$ cat src/rtl/quickq_pkg.sv
`default_nettype none
// +------------------------------------------------------------------------+
// | Module   : quickq_pkg                                                  |
// | Purpose  : Shared constants for the quickq sorted-insert queue: key    |
// |            width, queue depth and the all-ones sentinel that marks an  |
// |            unused slot. Imported by the datapath, the storage and the  |
// |            external insert controller.                                 |
// | Revision : 1.0 - initial release                                       |
// +------------------------------------------------------------------------+
package quickq_pkg;

  localparam int DW    = 16;
  localparam int DEPTH = 16;

  // Largest representable key; also the "no entry here" marker, so it can
  // never be stored as a real key.
  localparam logic [DW-1:0] SENTINEL = '1;

endpackage : quickq_pkg
`default_nettype wire

$ cat src/rtl/quickq_regfile.sv
`default_nettype none
// +------------------------------------------------------------------------+
// | Module   : quickq_regfile                                              |
// | Purpose  : Circular key storage for quickq. Logical slot k lives at    |
// |            physical entry (head + k) mod DEPTH.                        |
// | Ports    : clk, rst_n      - clock, synchronous active-low reset       |
// |            head, offset    - circular base and logical slot index      |
// |            we, wr_head     - write enable; write at head (1) or at     |
// |                              head+offset (0)                           |
// |            wdata           - write data                                |
// |            rdata           - entry at head+offset, SENTINEL past end   |
// |            head_data       - entry at head                             |
// | Revision : 1.0 - initial release                                       |
// +------------------------------------------------------------------------+
module quickq_regfile #(
  parameter int DW    = quickq_pkg::DW,
  parameter int DEPTH = quickq_pkg::DEPTH,
  localparam int AW   = $clog2(DEPTH),
  localparam int OW   = AW + 1
) (
  input  logic          clk,
  input  logic          rst_n,
  input  logic [AW-1:0] head,
  input  logic [OW-1:0] offset,
  input  logic          we,
  input  logic          wr_head,
  input  logic [DW-1:0] wdata,
  output logic [DW-1:0] rdata,
  output logic [DW-1:0] head_data
);
  import quickq_pkg::*;

  localparam logic [DW-1:0] c_sentinel = '1;
  localparam logic [OW-1:0] c_end      = OW'(DEPTH);

  logic [DW-1:0] r_mem [DEPTH];

  logic [AW-1:0] w_slot;
  logic          w_in_range;
  logic [AW-1:0] w_waddr;
  logic          w_wen;

  // DEPTH is a power of two, so the AW-bit add wraps modulo DEPTH for free.
  assign w_slot     = head + offset[AW-1:0];
  assign w_in_range = (offset != c_end);
  assign w_waddr    = wr_head ? head : w_slot;
  // A slot write past the last entry has nowhere to land and is dropped.
  assign w_wen      = we && (wr_head || w_in_range);

  always_ff @(posedge clk) begin
    if (!rst_n) begin
      for (int i = 0; i < DEPTH; i++) begin
        r_mem[i] <= c_sentinel;
      end
    end else if (w_wen) begin
      r_mem[w_waddr] <= wdata;
    end
  end

  assign rdata     = w_in_range ? r_mem[w_slot] : c_sentinel;
  assign head_data = r_mem[head];

endmodule : quickq_regfile
`default_nettype wire

$ cat src/rtl/quickq_datapath.sv
`default_nettype none
// +------------------------------------------------------------------------+
// | Module   : quickq_datapath                                             |
// | Purpose  : Datapath of a sorted priority queue. An external controller |
// |            loads a key into temp, then walks the slots comparing and   |
// |            swapping until temp holds SENTINEL (slot found) or the walk |
// |            runs off the end (largest key discarded).                   |
// | Ports    : clk, rst_n      - clock, synchronous active-low reset       |
// |            din             - key to enqueue                            |
// |            we              - write temp into current slot             |
// |            regenb, regsel  - temp load; source din (1) / slot (0)      |
// |            countenb        - advance slot offset                       |
// |            deq             - pop smallest key                          |
// |            done, result    - walk finished / temp < slot key           |
// |            head_data       - smallest stored key                       |
// |            count, empty, full - occupancy                              |
// |            ovf             - sticky: a key was discarded               |
// |            deq_err         - one-cycle pulse: deq rejected             |
// | Revision : 1.0 - initial release                                       |
// +------------------------------------------------------------------------+
module quickq_datapath #(
  parameter int DW    = quickq_pkg::DW,
  parameter int DEPTH = quickq_pkg::DEPTH
) (
  input  logic                     clk,
  input  logic                     rst_n,
  input  logic [DW-1:0]            din,
  input  logic                     we,
  input  logic                     regenb,
  input  logic                     regsel,
  input  logic                     countenb,
  input  logic                     deq,
  output logic                     done,
  output logic                     result,
  output logic [DW-1:0]            head_data,
  output logic [$clog2(DEPTH):0]   count,
  output logic                     empty,
  output logic                     full,
  output logic                     ovf,
  output logic                     deq_err
);
  import quickq_pkg::*;

  localparam int AW = $clog2(DEPTH);
  localparam int OW = AW + 1;

  localparam logic [DW-1:0] c_sentinel = '1;
  localparam logic [OW-1:0] c_end      = OW'(DEPTH);

  logic [DW-1:0] r_temp;
  logic [AW-1:0] r_head;
  logic [OW-1:0] r_offset;
  logic [OW-1:0] r_count;
  logic          r_active;
  logic          r_ovf;
  logic          r_deq_err;

  logic [DW-1:0] w_rdata;
  logic          w_load;
  logic          w_at_end;
  logic          w_done;
  logic          w_full;
  logic          w_empty;
  logic          w_deq_ok;
  logic          w_rf_we;
  logic [DW-1:0] w_rf_wdata;

  assign w_load   = regenb && regsel;
  assign w_at_end = (r_offset == c_end);
  assign w_done   = (r_temp == c_sentinel) || w_at_end;
  assign w_full   = (r_count == c_end);
  assign w_empty  = (r_count == '0);

  // A pop is refused while an insert is walking or about to start, since
  // moving head would shift the logical slots under the walk.
  assign w_deq_ok = deq && !w_empty && !r_active && !regenb;

  // The single write port is shared: an accepted pop clears the head entry,
  // otherwise a slot write stores temp at head+offset.
  assign w_rf_we    = w_deq_ok || we;
  assign w_rf_wdata = w_deq_ok ? c_sentinel : r_temp;

  quickq_regfile #(
    .DW    (DW),
    .DEPTH (DEPTH)
  ) u_regfile (
    .clk       (clk),
    .rst_n     (rst_n),
    .head      (r_head),
    .offset    (r_offset),
    .we        (w_rf_we),
    .wr_head   (w_deq_ok),
    .wdata     (w_rf_wdata),
    .rdata     (w_rdata),
    .head_data (head_data)
  );

  always_ff @(posedge clk) begin
    if (!rst_n) begin
      r_temp    <= c_sentinel;
      r_head    <= '0;
      r_offset  <= '0;
      r_count   <= '0;
      r_active  <= 1'b0;
      r_ovf     <= 1'b0;
      r_deq_err <= 1'b0;
    end else begin
      if (w_load) begin
        r_temp   <= din;
        r_offset <= '0;
        r_active <= 1'b1;
        // When full the walk will push the largest key off the end, so the
        // occupancy stays at DEPTH.
        if ((din != c_sentinel) && !w_full) begin
          r_count <= r_count + OW'(1);
        end
      end else begin
        if (regenb) begin
          r_temp <= w_rdata;
        end
        if (countenb && !w_at_end) begin
          r_offset <= r_offset + OW'(1);
        end
        if (w_done) begin
          r_active <= 1'b0;
        end
        if (w_deq_ok) begin
          r_head  <= r_head + AW'(1);
          r_count <= r_count - OW'(1);
        end
      end

      // Walked past the last slot still holding a real key: it is lost.
      if (w_at_end && (r_temp != c_sentinel)) begin
        r_ovf <= 1'b1;
      end

      r_deq_err <= deq && !w_deq_ok;
    end
  end

  assign done    = w_done;
  assign result  = (r_temp < w_rdata);
  assign count   = r_count;
  assign empty   = w_empty;
  assign full    = w_full;
  assign ovf     = r_ovf;
  assign deq_err = r_deq_err;

endmodule : quickq_datapath
`default_nettype wire

$ cat config.mk
export PLATFORM = ihp-sg13g2
export DESIGN_NAME = quickq_datapath
export DESIGN_NICKNAME = d
export VERILOG_FILES = /design/src/rtl/quickq_pkg.sv /design/src/rtl/quickq_regfile.sv /design/src/rtl/quickq_datapath.sv
export SDC_FILE = /design/constraint.sdc
export NUM_CORES = 1
export LEC_CHECK = 0
export BUFFER_PORTS_ARGS = -buffer_cell sg13g2_buf_2
export CAP_MARGIN = 20
export CORE_ASPECT_RATIO = 1.1
export CORE_MARGIN = 18
export CORE_UTILIZATION = 40
export DETAILED_ROUTE_END_ITERATION = 12
export PLACE_DENSITY = 0.65
export SKIP_LAST_GASP = 1
export SLEW_MARGIN = 5
export SYNTH_ARGS = -nofsm -noshare
export SYNTH_HDL_FRONTEND = slang
export SYNTH_HIERARCHICAL = 1
export SYNTH_SLANG_ARGS = --single-unit
$ cat constraint.sdc
create_clock -name clk -period 4.3 [get_ports clk]
set_clock_uncertainty 0.05 [all_clocks]
set_input_delay 0.43 -clock clk [delete_from_list [all_inputs] [get_ports clk]]
set_output_delay 0.43 -clock clk [all_outputs]
set_load 0.05 [all_outputs]
Word-level counts from Yosys, hierarchy flattened
Memory sizes are Yosys's and may differ from the RTL's. A register that Yosys moved wholly into a read port is not among the register bits.
Cells that the tools add are included.
{"block": "word_totals", "mem_count": 1, "wordCells": 68, "reg_bits": 33, "output_inout_bits": 27, "input_bits": 23, "mem_bits_rw": 256}
{"name": "u_regfile.r_mem", "depth": 16, "width": 16, "rd": 2, "rd_clocked_by_memory_dff": 1, "wr": 16, "line": "quickq_regfile.sv:36", "rtl": "logic [DW-1:0] r_mem [DEPTH];"}
{"block": "op_classes", "reduce_logical": 26, "eq_ne": 7, "add_sub_neg": 5, "magnitude_cmp": 1, "muxes": 19, "n_bitwise": 2}
{"cell": "16-bit 2-to-1 mux", "count": 5}
{"cell": "16-bit != test, second input constant", "count": 2}
{"cell": "16-bit == test, second input constant", "count": 1}
{"cell": "16-bit less-than comparator", "count": 1}
{"cell": "4-bit 2-to-1 mux", "count": 4}
{"cell": "16-bit OR reduction", "count": 1}
{"cell": "5-bit 2-to-1 mux", "count": 3}
{"cell": "5-bit by 1-bit adder with 5-bit output, second input constant", "count": 2}
{"cell": "5-bit == test, second input constant", "count": 2}
{"cell": "1-bit logical AND", "count": 9}
{"cell": "1-bit 2-to-1 mux", "count": 7}
{"cell": "1-bit logical NOT", "count": 6}
{"cell": "2-bit nonzero test", "count": 3}
{"cell": "5-bit logical NOT", "count": 1}
{"cell": "5-bit != test, second input constant", "count": 1}
{"cell": "5-bit by 1-bit subtractor with 5-bit output, second input constant", "count": 1}
{"cell": "4-bit by 1-bit adder with 4-bit output, second input constant", "count": 1}
{"cell": "4-bit adder", "count": 1}
{"cell": "2-bit AND reduction", "count": 2}
{"cell": "1-bit logical OR", "count": 3}
{"cell": "2-bit by 1-bit != test with 1-bit output, second input constant", "count": 1}
{"cell": "1-bit NOT", "count": 2}
{"cell": "2-bit OR reduction", "count": 1}

Depth between registers and ports, before layout
{"block": "logic_depth", "word_depth": 12, "depth_mapped": 17}

Cells and area by module
The synthesis kept the hierarchy.
{"module": "quickq_regfile", "area_each_um2": 28949.2, "n_inst": 1, "seq_area_each_um2": 12541.1, "cells_each": 1432}
{"module": "quickq_datapath", "area_each_um2": 3942.6, "n_inst": 1, "seq_area_each_um2": 1616.6, "cells_each": 284}

Worst setup path after synthesis
Ideal clock, no wire load.
{"block": "synth_timing", "path_type": "register to output", "start": "register r_offset[0]", "end": "output result", "slack_ps": 1519, "arrival_time_ps": 2301, "path_buffers": 4, "stages_incl_launch_ff": 16, "path_cell_list": "dfrbpq_1 > buf_16 > a22oi_1 > buf_8 > nor2_1 > xnor2_1 > buf_2 > buf_2 > mux4_1 > a22oi_1 > nor2b_1 > o21ai_1 > a221oi_1 > nor3_1 > nand2b_1 > o21ai_1"}
{"block": "synth_via", "elab_chain_cells": 4}
{"element": "start, declared", "line": "quickq_datapath.sv:52", "rtl": "logic [OW-1:0] r_offset;"}
{"element": "start signal, assigned", "line": "quickq_datapath.sv:122", "rtl": "r_offset <= r_offset + OW'(1);"}
{"element": "4-bit adder", "line": "quickq_regfile.sv:44", "rtl": "assign w_slot = head + offset[AW-1:0];"}
{"element": "memory 16 x 16 bit"}
{"element": "16-bit 2-to-1 mux (*)", "line": "quickq_regfile.sv:60", "rtl": "assign rdata = w_in_range ? r_mem[w_slot] : c_sentinel;"}
{"element": "net w_rdata[13]", "line": "quickq_datapath.sv:58", "rtl": "logic [DW-1:0] w_rdata;"}
{"element": "16-bit less-than comparator (*)", "line": "quickq_datapath.sv:143", "rtl": "assign result = (r_temp < w_rdata);"}
{"element": "end, declared", "line": "quickq_datapath.sv:34", "rtl": "output logic result,"}
Mark *: on every way through the listed nets, which the timed path passes. The rest lies on a longest branch.

Final worst setup path
Same ends and word-level chain as after synthesis.

==> results.sh <==
export IMPL_cp_required_ns=3.82
export IMPL_rrSetupSlack_ns=1.33
export IMPL_vias=15100
export IMPL_cts_setup_buffers=0
export IMPL_finalCritPeriodShare_pct=90.1
export IMPL_fmax_mhz=258
export IMPL_powerDensity_mw_per_mm2=196
export IMPL_synth_compound_area_share_pct=13.0
export IMPL_yosys_warnings=4
export IMPL_hold_viol_final=0
export IMPL_fp_dieArea_mm2=0.104
export IMPL_cts_tree="built"
export IMPL_place_area_mm2=0.0339
export IMPL_antenna_found_initial=0
export IMPL_die_height_um=337
export IMPL_drc=0
export IMPL_synth_comb_area_leader="simple AND/OR/NAND/NOR gates"
export IMPL_wl_metal2_um=37800
export IMPL_syn_cell_area_mm2=0.0329
export IMPL_syn_inst=1716
export IMPL_cts_buffers=46
export IMPL_startpoint_type="register"
export IMPL_stdcell_area_mm2=0.0362
export IMPL_clock_sinks=289
export IMPL_die_w_um=309
export IMPL_n_tap_cell=0
export IMPL_drtIter0Drc=1242
export IMPL_cts_root_buf="buf_16"
export IMPL_yosys_area_share_simple_pct=18.1
export IMPL_routed_wl_metal3_um=37500
export IMPL_cap_violations=0
export IMPL_grt_pass1_vias=15100
export IMPL_wl_um=81900
export IMPL_n_antenna_cell=0
export IMPL_gr_total_overflow=0
export IMPL_gp_congestion=0.517
export IMPL_setup_tns_ns=0
export IMPL_cp_max_fo=8
export IMPL_min_delay_path_class="in2reg"
export IMPL_cts_hold_buf=0
export IMPL_io_buffers=49
export IMPL_clk_latency_ns=0.28
export IMPL_nets=2140
export IMPL_rows=79
export IMPL_crit_type="reg2out"
export IMPL_grt_usage_pct=10.2
export IMPL_synth_top_area_share_pct=43.0
export IMPL_cp_end_kind="output port"
export IMPL_via_per_inst=7.11
export IMPL_ys_ff_latch=289
export IMPL_firstDrtPassIters=5
export IMPL_max_slew_worst_pin_slew_ns=0.863
export IMPL_grt_max_degree=9
export IMPL_wl_per_cell_um=38.6
export IMPL_post_cts_resized=0
export IMPL_drv_slew=0
export IMPL_initial_utilization_pct=40.3
export IMPL_ant_nets=0
export IMPL_dp_final_hpwl_um=61900
export IMPL_synth_area_mux_share_pct=14.9
export IMPL_rsz0062_at_grt="no"
export IMPL_synth_ff_type="dfrbpq_1"
export IMPL_arrival_ns=3.39
export IMPL_synth_xor_area_share_pct=1.06
export IMPL_syn_to_final_growth_pct=10.1
export IMPL_htreeDepth=3
export IMPL_synth_area_per_cell_um2=19.2
export IMPL_wl_metal4_um=6310
export IMPL_setup_viol=0
export IMPL_synthDistinctLibCells=40
export IMPL_slew_headroom_pct=65.6
export IMPL_power_mw=7.09
export IMPL_cts_buffer_depth=3
export IMPL_synth_area_leaders="dfrbpq_1 43%, mux4_1 15%, a22oi_1 9.2%"
export IMPL_status="finished, final reports clean"
export IMPL_drive_above_1_share_pct=8.77
export IMPL_grt_first_pass_wirelength_um=120000
export IMPL_p_leak_nw=3050
export IMPL_path_clk_slew_ns=0.03
export IMPL_coreArea_mm2=0.0816
export IMPL_yosysTopAreaCell="dfrbpq_1"
export IMPL_ios=50
export IMPL_synth_yosys_seq_area_share_pct=43.0
export IMPL_irDropWorstVdd_uv=4330
export IMPL_drv_fanout=0
export IMPL_post_route_min_period_ns=3.87
==> cell families after synthesis <==
family / after synthesis
flops: 289
xor+xnor: 24
other cells: 2
simple gates: 641
mux: 129
compound gates: 411
buf+inv: 220
==> per-layer routing <==
| metal | up-vias | part of all wire (%) | global-route usage [%] |
|---|---|---|---|
| Metal3 | 777 | 46 | 16.8 |
| Metal1 | 7109 | - | - |
| Metal4 | 38 | 7.7 | 1.02 |
| Metal2 | 7148 | 46 | 23.6 |
| Metal5 | - | 0.33 | 0 |
==> cell usage in the layout (no fill, tap or decap), types with 7 or more instances in the layout <==
cell	n
xnor2_1	15
nand4_1	18
nand2_1	46
nor2b_1	274
nand2b_1	71
nor4_1	9
o21ai_1	52
a22oi_1	279
a21oi_1	72
buf_1	201
or2_1	7
tiehi	289
mux4_1	128
dfrbpq_1	289
and2_1	79
buf_4	7
xor2_1	9
buf_16	50
nor2_2	55
inv_1	18
buf_2	59
nand3_1	24
nor2_1	30
==> through the flow <==
step | cells | hold slack (ns) | util, % | worst slack, ns
6_report | 2120 | 0.266 | 44.4 | 0.426
5_1_grt | 2120 | 0.229 | 44.4 | 0.119
4_1_cts | 2120 | 0.227 | 44.4 | 0.426
3_5_place_dp | 2069 | 0.268 | 41.6 | 0.787
3_3_place_gp | 2069 | 0.254 | 41.6 | 0.805
2_1_floorplan | 2003 | 0.236 | - | 1.52
==> registers in the layout (all words and copies together) (netlist names) <==
signal           cells
r_head               4
r_temp              16
deq_err              1
count                5
u_regfile/r_mem    256
ovf                  1
r_offset             5
r_active             1
==> power breakdown <==
group | switching, mW | internal [mW] | total (mW)
combinational | 0.562 | 0.611 | 1.17
sequential | 0.0350 | 3.33 | 3.37
clock | 0.857 | 1.69 | 2.55
total | 1.45 | 5.64 | 7.09
==> path summary, 6_finish.rpt <==
kind,start,to,depth (start not counted)
max,r_offset[0],result,18
min,deq,deq_err,2
max reg2reg,count[0],u_regfile/r_mem[12][9],11
min reg2reg,r_active,r_active,2
==> Yosys cell counts (2+ instances only) <==
master / number
a21oi_1: 72
a21oi_2: 2
a221oi_1: 5
a22oi_1: 279
and2_1: 79
and3_1: 4
buf_1: 86
buf_16: 22
buf_2: 29
buf_4: 28
buf_8: 37
dfrbpq_1: 289
inv_1: 17
mux4_1: 128
nand2_1: 46
nand2b_1: 71
nand2b_2: 5
nand3_1: 24
nand3b_1: 3
nand4_1: 18
nor2_1: 30
nor2_2: 55
nor2b_1: 274
nor3_1: 4
nor4_1: 9
o21ai_1: 52
or2_1: 7
or2_2: 2
or4_1: 5
tiehi: 2
xnor2_1: 15
xor2_1: 9
==> layout make-up <==
cell class | count | area [um2]
Timing Repair Buffer | 268 | 2120
Multi-Input combinational cell | 1205 | 15500
Clock inverter | 1 | 5.44
Tie cell | 289 | 2100
Inverter | 18 | 99.8
Clock buffer | 50 | 2270
Fill cell | 4778 | 45300
Sequential cell | 289 | 14200
==> critical path, stage by stage, from the launching register on <==
cell      delay (ns)
dfrbpq_1        0.23
buf_1           0.18
buf_1           0.17
and2_1          0.14
xnor2_1         0.13
buf_1           0.26
buf_1           0.32
buf_1           0.23
mux4_1          0.13
nand2b_1        0.07
o21ai_1         0.09
a22oi_1         0.19
nor2b_1         0.17
o21ai_1         0.09
a221oi_1        0.12
nor3_1          0.09
nand2b_1        0.09
o21ai_1         0.19
buf_2           0.21
(Power assumes the default switching activity.)
